[src/rtl/jacobi_scheduler.sv]
// jacobi_scheduler: sample-rate sequencer for the iterative Jacobi solver.
// Snapshots A/b once per sample tick, runs up to MAX_ITER solver sweeps,
// publishes x, and flags overruns and hung solvers.
// Optional early exit on convergence: define JACOBI_CONVERGE_EN.
//
// state    | meaning
// ---------+---------------------------------------------------------
// IDLE     | waiting for a sample tick
// LOAD     | solver latches the A,b snapshot; sweep counter cleared
// START    | one-cycle sweep_start strobe; watchdog cleared
// WAIT     | waiting for sweep_done, watchdog running
// PUBLISH  | x_out/iter_count hold the new sample; x_valid strobe
module jacobi_scheduler #(
    parameter int SIZE        = 3,
    parameter int PRECISION   = 16,
    parameter int POINT       = 8,
    parameter int CLOCK_SPEED = 10000000,
    parameter int SAMPLE_RATE = 48000,
    parameter int MAX_ITER    = 8,
    parameter int TIMEOUT     = 64,
    parameter int EPS         = 1
) (
    input  logic                               clk,
    input  logic                               I_RSTn,
    output logic                               load,
    output logic                               sweep_start,
    input  logic                               sweep_done,
    input  logic [SIZE-1:0][PRECISION+POINT:0] x_in,
    output logic [SIZE-1:0][PRECISION+POINT:0] x_out,
    output logic                               x_valid,
    output logic                               busy,
    output logic [3:0]                         iter_count,
    output logic [7:0]                         overrun_cnt,
    output logic                               timeout_err
);
    localparam int DIV = CLOCK_SPEED / SAMPLE_RATE;
    localparam int CW  = $clog2(DIV);
    localparam int WDW = $clog2(TIMEOUT + 1);

    if (DIV < 8 || MAX_ITER < 1 || MAX_ITER > 15 || TIMEOUT < 1 || EPS < 0) begin : g_param_check
        $error("jacobi_scheduler: parameter out of range");
    end

    typedef enum logic [2:0] {
        S_IDLE,
        S_LOAD,
        S_START,
        S_WAIT,
        S_PUBLISH
    } state_t;

    state_t           state;
    state_t           state_nxt;
    logic [CW-1:0]    tick_cnt;
    logic             tick;
    logic [WDW-1:0]   wdog;
    logic             wdog_tc;
    logic [3:0]       iter;
    logic [3:0]       iter_nxt;
    logic             converged;
    logic             last_sweep;
    logic             overrun;

    assign tick       = (tick_cnt == CW'(DIV - 1));
    assign wdog_tc    = (wdog == WDW'(TIMEOUT - 1));
    assign iter_nxt   = iter + 4'd1;
    assign last_sweep = (iter_nxt == 4'(MAX_ITER)) || converged;

    // Free-running sample tick divider, wraps after DIV cycles.
    always_ff @(posedge clk) begin
        if (!I_RSTn) begin
            tick_cnt <= '0;
        end else if (tick) begin
            tick_cnt <= '0;
        end else begin
            tick_cnt <= tick_cnt + 1'b1;
        end
    end

    // FSM state register.
    always_ff @(posedge clk) begin
        if (!I_RSTn) begin
            state <= S_IDLE;
        end else begin
            state <= state_nxt;
        end
    end

    // Next-state decode and per-state strobes.
    always_comb begin
        state_nxt   = state;
        load        = 1'b0;
        sweep_start = 1'b0;
        x_valid     = 1'b0;
        overrun     = 1'b0;
        busy        = (state != S_IDLE);
        case (state)
            S_IDLE: begin
                if (tick) state_nxt = S_LOAD;
            end
            S_LOAD: begin
                load      = 1'b1;
                overrun   = tick;
                state_nxt = S_START;
            end
            S_START: begin
                sweep_start = 1'b1;
                overrun     = tick;
                state_nxt   = S_WAIT;
            end
            S_WAIT: begin
                overrun = tick;
                // A sweep_done on the watchdog's last cycle still counts.
                if (sweep_done) begin
                    state_nxt = last_sweep ? S_PUBLISH : S_START;
                end else if (wdog_tc) begin
                    state_nxt = S_IDLE;
                end
            end
            S_PUBLISH: begin
                x_valid   = 1'b1;
                // A tick landing here is not lost: go straight to the next sample.
                state_nxt = tick ? S_LOAD : S_IDLE;
            end
            default: state_nxt = S_IDLE;
        endcase
    end

    // Sweep counter, watchdog, published result and status flags.
    // x_out/iter_count are captured on the final sweep_done so they are
    // already valid in the cycle x_valid is high.
    always_ff @(posedge clk) begin
        if (!I_RSTn) begin
            iter        <= '0;
            wdog        <= '0;
            x_out       <= '0;
            iter_count  <= '0;
            overrun_cnt <= '0;
            timeout_err <= 1'b0;
        end else begin
            if (state == S_LOAD) iter <= '0;
            if (state == S_START) begin
                wdog <= '0;
            end else if (state == S_WAIT) begin
                wdog <= wdog + 1'b1;
            end
            if (state == S_WAIT && sweep_done) begin
                iter <= iter_nxt;
                if (last_sweep) begin
                    x_out      <= x_in;
                    iter_count <= iter_nxt;
                end
            end
            if (state == S_WAIT && !sweep_done && wdog_tc) timeout_err <= 1'b1;
            if (overrun && overrun_cnt != 8'hFF) overrun_cnt <= overrun_cnt + 8'd1;
        end
    end

`ifdef JACOBI_CONVERGE_EN
    localparam int W = PRECISION + POINT + 1;
    localparam logic signed [W:0] EPS_W = (W + 1)'(EPS);

    logic [SIZE-1:0][W-1:0] x_prev;

    // Differences are taken one bit wider than the word so they never wrap.
    function automatic logic within_eps(input logic [W-1:0] a, input logic [W-1:0] b);
        logic signed [W:0] d;
        d = $signed({a[W-1], a}) - $signed({b[W-1], b});
        return (d <= EPS_W) && (d >= -EPS_W);
    endfunction

    // Previous sweep result for the convergence test.
    always_ff @(posedge clk) begin
        if (!I_RSTn) begin
            x_prev <= '0;
        end else if (state == S_WAIT && sweep_done) begin
            x_prev <= x_in;
        end
    end

    // Converged once every unknown moved by at most EPS, from the second sweep on.
    always_comb begin
        converged = (iter_nxt >= 4'd2);
        for (int i = 0; i < SIZE; i++) begin
            if (!within_eps(x_in[i], x_prev[i])) converged = 1'b0;
        end
    end
`else
    assign converged = 1'b0;
`endif

endmodule

[config.mk]
export PLATFORM = ihp-sg13g2
export DESIGN_NAME = jacobi_scheduler
export DESIGN_NICKNAME = d
export VERILOG_FILES = /design/src/rtl/jacobi_scheduler.sv
export SDC_FILE = /design/constraint.sdc
export NUM_CORES = 1
export LEC_CHECK = 0
export ABC_AREA = 0
export ABC_CLOCK_PERIOD_IN_PS = 1700
export BUFFER_PORTS_ARGS = -buffer_cell sg13g2_buf_1
export CAP_MARGIN = 20
export CORE_AREA = 22 22 185 220
export CTS_BUF_LIST = sg13g2_buf_2 sg13g2_buf_4 sg13g2_buf_8
export CTS_CLUSTER_SIZE = 8
export DETAILED_ROUTE_END_ITERATION = 10
export DIE_AREA = 0 0 207 242
export RECOVER_POWER = 50
export SKIP_CTS_REPAIR_TIMING = 1
export SLEW_MARGIN = 15
export SYNTH_ARGS = -nofsm -noshare
export SYNTH_HDL_FRONTEND = slang
export SYNTH_SLANG_ARGS = --single-unit
export TNS_END_PERCENT = 20
[constraint.sdc]
create_clock -name clk -period 1.7 [get_ports clk]
set_clock_uncertainty 0.05 [all_clocks]
set_input_delay 0.085 -clock clk [delete_from_list [all_inputs] [get_ports clk]]
set_output_delay 0.085 -clock clk [all_outputs]
set_load 0.01 [all_outputs]
* After elaboration in Yosys (flattened, before gate mapping)
Cells that the tools add are included.
** Cells by class
- Bitwise operators :: 1
- Reduce and logical (&&, ||, !) cells :: 13
- $add $sub $neg :: 4
- Muxes and demuxes :: 12
- Equality and inequality tests :: 10
** Operators by type and width (count)
- $add A8 B1 Y8 const B :: 2
- $pmux W3 S5 :: 1
- $mux W3 :: 4
- $eq A8 B8 Y1 const B :: 1
- $mux W4 :: 2
- $ne A8 B8 Y1 const B :: 1
- $add A7 B1 Y7 const B :: 1
- $eq A7 B6 Y1 const B :: 1
- $eq A3 B2 Y1 const B :: 2
- $mux W1 :: 5
- $add A4 B1 Y4 const B :: 1
- $eq A4 B4 Y1 const B :: 1
- $logic_and A1 B1 Y1 :: 4
- $reduce_and A2 Y1 :: 2
- $reduce_or A2 Y1 :: 2
- $eq A3 B1 Y1 const B :: 1
- $eq A3 B3 Y1 const B :: 1
- $logic_not A3 Y1 :: 1
- $ne A3 B3 Y1 const B :: 1
- $reduce_bool A3 Y1 :: 1
- $reduce_or A3 Y1 :: 1
- $ne A2 B2 Y1 const B :: 1
- $reduce_bool A2 Y1 :: 1
- $logic_not A1 Y1 :: 1
- $not A1 Y1 :: 1
** Storage, ports and cells
- Register bits :: 110
- Logic and storage cells :: 50
- Output and inout bits :: 92

* Longest topological paths before layout
Gate-level depths: netlist (run 1).
- Depth in word-level cells :: 5
- Depth in mapped cells :: 9

* Worst setup path before layout (run 1)
No wires, ideal clock.
- Path type :: reg-to-reg
- From :: register tick_cnt[0]
- To :: register overrun_cnt[1]
- Arrival :: 1.017 ns
- Period minus slack after synthesis :: 1.189 ns
- Stages on the path, launching flop included :: 7
- Path slack :: 0.511 ns
- Setup time :: 0.122 ns
- Cell sequence :: dfrbpq_1 and4_1 buf_2 nand4_1 buf_2 nor4_1 mux2_1
** On the way
- Longest elaborated chain between the ends :: 3
** Ends and longest elaborated chain
- start, declared :: RTL line 54 : logic [CW-1:0] tick_cnt;
- start signal, assigned :: RTL line 76 : tick_cnt <= tick_cnt + 1'b1;
- $eq A8 B8 Y1 :: RTL line 64 : assign tick = (tick_cnt == CW'(DIV - 1));
- $mux W1 :: RTL line 97 : case (state)
- $logic_and A1 B1 Y1 :: RTL line 155 : if (overrun && overrun_cnt != 8'hFF) overrun_cnt <= overrun_cnt + 8'd1;
- end signal, assigned :: RTL line 155
- end, declared :: RTL line 33 : output logic [7:0] overrun_cnt,
No other way between the ends.
A chain may end at the register's enable or synchronous reset.

* Final worst setup path (run 1)
Same ends and word-level chain as after synthesis.

==> metrics.cfg, run 1 <==
[power_and_ir_drop]
combPwrFrac = 0.043
power.static_leakage_nw = 1260
ir_drop_v = 0.00579
switching_share = 0.140
power_density_nw_per_um2 = 398
internal-power_mw = 4.37
p_sw_mw = 0.712
seqPwrFrac = 0.690
p_clk_frac = 0.266

[worst_setup_path]
r2r_slack_ns = 0.24
worst-path-stages = 4
worstSetupPathType = reg -> reg
critPathLaunch = tick_cnt[0]
path_cells = and4_1 -> nand4_1 -> nor4_1 -> mux2_1
crit_required_ns = 1.77
r2r_end = overrun_cnt[1]
crit_end = overrun_cnt[1]
startpoint_type = flop
r2r-start = tick_cnt[0]
arrival_ns = 1.52
slowest_delay_ns = 0.36
cp_num_buf_inv = 0
path_max_fanout = 7
r2r_cells = 4
cp_slowest_cell = nand4_1
crit_path_end_kind = flop
critPathTopFamily = simple AND/OR/NAND/NOR gates

[routing]
ant_nets = 0
wl_metal4_um = 214
wl_metal2_mm = 11.6
routedWlPerCell_um = 23.3
avgViaCountPerCell = 4.96
vias = 4534
wl_mm = 21.3
drcViolationCount = 0
drt_iter0_drc = 241
drtPass1Iterations = 4
metal3_length_mm = 9.41

[cts]
htreeDepth = 4
root_buffer = buf_8
clock_sinks = 110
cts_buffers = 17
clk_pin_slew_ns = 0.03
insertion_delay_ns = 0.24
clockBufferDepth = 2
tritoncts = done

[layout]
drive_above_1_share = 0.0361
nets = 992
diodes = 0
mostFrequentLayoutCell = buf_1
area_growth_pct = 40.8
instances_no_fill = 914
fill_cells = 1996
most-common-layout-cells = buf_1 (212), nand2_1 (160), dfrbpq_1 (110), tiehi (110), a21oi_1 (85)

[die]
coreArea_um2 = 32000
die_h_um = 242
initial_core_util = 0.284
die-area_um2 = 50100
rows = 52
n_tap_cell = 0
ios = 170
die_w_um = 207

[global_route]
grt_overflow = 0
grt_use_metal2 = 0.131
grt_antenna_before_repair = 0
grtUsageTotal = 0.0540
grt_pass1_vias = 4492
use_metal4 = 0.0000883
grt_max_degree = 17
grt_util_metal3 = 0.0887
grt-busiest-layer = Metal2
grt_pass1_wl_mm = 30.3

[yosys]
ys_seq_elements = 110
yosysWarnings = 1
ys_types = 31
avgSynthCellArea_um2 = 17.3
syn_inst = 526
yosysSeqAreaShare = 0.594
synthesis.area_um2 = 9080

[place]
place_congestion = 0.558
dp_cells = 820
numPortBuffers = 169
post-place-ws_ns = 0.250
hpwl_mm = 16.1

[sta]
finalSetupTns_ns = 0
rsz0062_at_grt = no
setup_viol = 0
hold_viol = 0
worst_slack_ns = 0.245
relSlewSlack = 0.856
fmax_mhz = 687
drv_fanout = 1
worst_pin_slew_ns = 0.361
slew_violations = 0
post-route-period-util = 0.856
fin_crit_ns = 1.46

[min_path]
hold_path_class = in -> reg

[job]
drv_cap = 0

[run_status]
status = finished with violations
violations = fanout limit

[synthesized netlist by cell type, drive strengths merged]
cell / count / share of area
a21oi: 85 / 0.085
a221oi: 2 / 0.0032
a22oi: 1 / 0.0012
and2: 7 / 0.0070
and3: 4 / 0.0056
and4: 3 / 0.0048
buf: 41 / 0.050
dfrbpq: 110 / 0.59
inv: 10 / 0.0060
mux2: 4 / 0.0080
nand2: 160 / 0.13
nand2b: 8 / 0.0080
nand3: 9 / 0.0090
nand3b: 2 / 0.0028
nand4: 6 / 0.0072
nor2: 28 / 0.022
nor2b: 2 / 0.0020
nor3: 12 / 0.013
nor4: 5 / 0.0072
o21ai: 8 / 0.0080
or2: 2 / 0.0020
or3: 2 / 0.0028
or4: 1 / 0.0016
tiehi: 1 / 0.00080
xnor2: 6 / 0.0096
xor2: 7 / 0.011
[through the flow]
step	hold WS (ns)	total power, mW	cell area (um^2)	utilization
finish	0.0363	5.08	12800	0.400
global route	0.0250	5.26	12800	0.400
CTS	-0.0601	5.03	11600	0.361
detailed placement	0.207	3.65	11100	0.348
global placement	0.206	3.65	11100	0.348
floorplan	0.145	3.60	9870	-
[worst min-delay path, stage by stage]
cell,delay [ns]
buf_1,0.11
o21ai_1,0.06
inv_1,0.03
[sequential cells by signal, summed over array words and instances, names as in the netlist]
name,cells
iter,4
iter_count,4
overrun_cnt,8
state,3
tick_cnt,8
timeout_err,1
wdog,7
x_out,75
[worst min-delay path by stage]
stage | from | endpoint | slack, ns | depth (start not counted)
6_report | I_RSTn | iter_count[3] | 0.04 | 3
5_1_grt | I_RSTn | iter_count[3] | 0.03 | 3
4_1_cts | x_in[69] | x_out[69] | -0.06 | 3
3_5_place_dp | x_in[69] | x_out[69] | 0.21 | 3
3_3_place_gp | x_in[48] | x_out[48] | 0.21 | 3
2_1_floorplan | x_in[0] | x_out[0] | 0.15 | 2
[cell families (layout without fill, tap and decap cells)]
kind of cell	Yosys count	after routing	share of synthesized area
buffers and inverters	51	330	0.0562
AND/OR/NAND/NOR	251	251	0.223
flip-flops	110	110	0.594
other	1	110	0.000800
AO/OA/AOI/OAI	96	96	0.0974
XOR/XNOR	13	13	0.0208
multiplexers	4	4	0.00800
[area by class of cell]
class / count / area (um^2) / share of cell area
Clock buffer: 17 / 401 / 0.0314
Clock inverter: 2 / 10.9 / 0.000852
Timing Repair Buffer: 301 / 2960 / 0.231
Multi-Input combinational cell: 364 / 3170 / 0.248
Inverter: 10 / 54.4 / 0.00426
Sequential cell: 110 / 5390 / 0.422
Tie cell: 110 / 798 / 0.0625
[metal layers]
| metal | share of wire | vias to the layer above |
|---|---|---|
| Metal1 | - | 2482 |
| Metal2 | 0.55 | 2003 |
| Metal3 | 0.44 | 49 |
| Metal4 | 0.010 | 0 |
| Metal5 | 0 | - |
[power by group through the flow]
stage | logic (mW) | registers [mW] | clock network [mW]
floorplan | 0.0546 | 3.54 | 0
global placement | 0.109 | 3.55 | 0
finish | 0.219 | 3.51 | 1.35
detailed placement | 0.109 | 3.55 | 0
global route | 0.243 | 3.50 | 1.51
CTS | 0.110 | 3.51 | 1.41
Note: power is estimated with default switching activity, not from simulation.
==> run 2, diff against run 1 <==
--- a/constraint.sdc
+++ b/constraint.sdc
@@ -4,2 +4,2 @@
 set_output_delay 0.085 -clock clk [all_outputs]
-set_load 0.01 [all_outputs]
+set_load 0.1 [all_outputs]
==> metrics.cfg, run 2 (same netlist as run 1, synthesis figures left out) <==
[run_status]
status = finished with violations  ; unchanged
violations = fanout limit  ; unchanged

[power_and_ir_drop]
switching_share = 0.140  ; about the same
combPwrFrac = 0.044  ; was 0.043
ir_drop_v = 0.00884  ; was 0.00579 V
p_clk_frac = 0.266  ; about the same
internal-power_mw = 4.37  ; about the same
power_density_nw_per_um2 = 397  ; was 398 nW/um^2
power.static_leakage_nw = 1260  ; about the same
p_sw_mw = 0.710  ; was 0.712 mW
seqPwrFrac = 0.691  ; was 0.690

[global_route]
grt_pass1_wl_mm = 30.5  ; was 30.3 mm
grtUsageTotal = 0.0541  ; was 0.0540
grt_overflow = 0  ; unchanged
grt_use_metal2 = 0.133  ; was 0.131
grt-busiest-layer = Metal2  ; unchanged
grt_pass1_vias = 4411  ; was 4492
grt_util_metal3 = 0.0881  ; was 0.0887
grt_antenna_before_repair = 0  ; unchanged
use_metal4 = 0  ; was 0.0000883
grt_max_degree = 17  ; unchanged

[layout]
reg.largest.list = x_out x75, overrun_cnt x8, tick_cnt x8  ; unchanged
area_growth_pct = 40.9  ; was 40.8%
nets = 993  ; was 992
seqCellArea_um2 = 5390  ; unchanged
largest_register_ffs = 75  ; unchanged
fill_cells = 1979  ; was 1996
diodes = 0  ; unchanged
mostFrequentLayoutCell = buf_1  ; unchanged
most-common-layout-cells = buf_1 (213), nand2_1 (160), dfrbpq_1 (110), tiehi (110), a21oi_1 (85)  ; was buf_1 (212), nand2_1 (160), dfrbpq_1 (110), tiehi (110), a21oi_1 (85)
regMostFlops = x_out  ; unchanged
instances_no_fill = 915  ; was 914
multi_input_area_um2 = 3170  ; unchanged
drive_above_1_share = 0.0361  ; about the same

[worst_setup_path]
path_max_fanout = 7  ; unchanged
worstSetupPathType = reg -> reg  ; unchanged
crit_path_end_kind = flop  ; unchanged
arrival_ns = 1.53  ; was 1.52 ns
critPathTopFamily = simple AND/OR/NAND/NOR gates  ; unchanged
startpoint_type = flop  ; unchanged
r2r_end = overrun_cnt[2]  ; was overrun_cnt[1]
crit_required_ns = 1.77  ; about the same
path_cells = and4_1 -> nand4_1 -> nor4_1 -> mux2_1  ; unchanged
r2r_slack_ns = 0.23  ; was 0.24 ns
r2r_cells = 4  ; unchanged
cp_num_buf_inv = 0  ; unchanged
r2r-start = tick_cnt[0]  ; unchanged
cp_slowest_cell = nand4_1  ; unchanged
critPathLaunch = tick_cnt[0]  ; unchanged
slowest_delay_ns = 0.37  ; was 0.36 ns

[sta]
hold_viol = 0  ; unchanged
rsz0062_at_grt = no  ; unchanged
worst_slack_ns = 0.233  ; was 0.245 ns
fin_crit_ns = 1.47  ; was 1.46 ns
relSlewSlack = 0.817  ; was 0.856
fmax_mhz = 681  ; was 687 MHz
worst_pin_slew_ns = 0.460  ; was 0.361 ns
post-route-period-util = 0.863  ; was 0.856
finalSetupTns_ns = 0  ; unchanged
drv_fanout = 1  ; unchanged
slew_violations = 0  ; unchanged
setup_viol = 0  ; unchanged

[min_path]
whs_endpoint = iter_count[3]  ; unchanged
hold_depth = 3  ; unchanged
hold_path_class = in -> reg  ; unchanged
hold_start = I_RSTn  ; unchanged

[cts]
clk_pin_slew_ns = 0.03  ; about the same
clock_sinks = 110  ; unchanged
insertion_delay_ns = 0.23  ; was 0.24 ns
cts_buffers = 17  ; unchanged
tritoncts = done  ; unchanged
htreeDepth = 4  ; unchanged
clockBufferDepth = 2  ; unchanged
root_buffer = buf_8  ; unchanged

[place]
place_congestion = 0.560  ; was 0.558
dp_cells = 821  ; was 820
post-place-ws_ns = 0.248  ; was 0.250 ns
hpwl_mm = 16.3  ; was 16.1 mm
numPortBuffers = 169  ; unchanged

[die]
rows = 52  ; unchanged
die-area_um2 = 50100  ; unchanged
n_tap_cell = 0  ; unchanged
die_w_um = 207  ; unchanged
coreArea_um2 = 32000  ; unchanged
die_h_um = 242  ; unchanged
initial_core_util = 0.284  ; unchanged
ios = 170  ; unchanged

[routing]
drcViolationCount = 0  ; unchanged
avgViaCountPerCell = 4.95  ; was 4.96
drt_iter0_drc = 185  ; was 241
drtPass1Iterations = 4  ; unchanged
vias = 4531  ; was 4534
ant_nets = 0  ; unchanged
routedWlPerCell_um = 23.8  ; was 23.3 um
wl_mm = 21.7  ; was 21.3 mm

[job]
drv_cap = 0  ; unchanged

-- run 2: cell count changes in the layout (fill, tap and decap cells not counted), sizes merged --
cell	previous run	this run
buf	243	244
-- run 2: area by class of cell --
type                       instances  share of cell area
sequential                       110               0.421
multi-input combinational        364               0.248
timing repair buffer             302               0.232
tie                              110              0.0624
clock buffer                      17              0.0314
inverter                          10             0.00426
clock inverter                     2            0.000851
-- run 2: power by group through the flow --
stage | sequential [mW] | clock (mW) | combinational (mW)
after detailed placement | 3.55 | 0 | 0.111
after floorplan | 3.54 | 0 | 0.0560
after global placement | 3.55 | 0 | 0.110
final | 3.51 | 1.35 | 0.222
after CTS | 3.51 | 1.42 | 0.112
after global routing | 3.50 | 1.48 | 0.245
-- run 2: worst max-delay path by stage --
stage,end,slack (ns),cells past startpoint
4_1_cts,overrun_cnt[2],0.23,4
6_report,overrun_cnt[2],0.23,4
2_1_floorplan,state[0],0.30,5
5_1_grt,overrun_cnt[2],0.09,4
3_5_place_dp,overrun_cnt[2],0.25,4
3_3_place_gp,overrun_cnt[2],0.26,4
-- run 2: tightest hold or removal path, stage by stage --
cell and delay (ns):
buf_1 0.12, o21ai_1 0.06, inv_1 0.03
-- run 2: metrics by stage --
stage | hold WS, ns | power [mW] | area, um^2 | util
floorplan | 0.145 | 3.60 | 9870 | -
global placement | 0.205 | 3.66 | 11100 | 0.349
detailed placement | 0.209 | 3.66 | 11100 | 0.349
CTS | -0.0580 | 5.03 | 11600 | 0.361
global route | 0.0323 | 5.23 | 12800 | 0.400
finish | 0.0469 | 5.08 | 12800 | 0.400
-- run 2: metal layers --
| metal | wire length [um] | part of all wire |
|---|---|---|
| Metal4 | 314 | 0.014 |
| Metal2 | 12100 | 0.55 |
| Metal5 | 0 | 0 |
| Metal3 | 9370 | 0.43 |
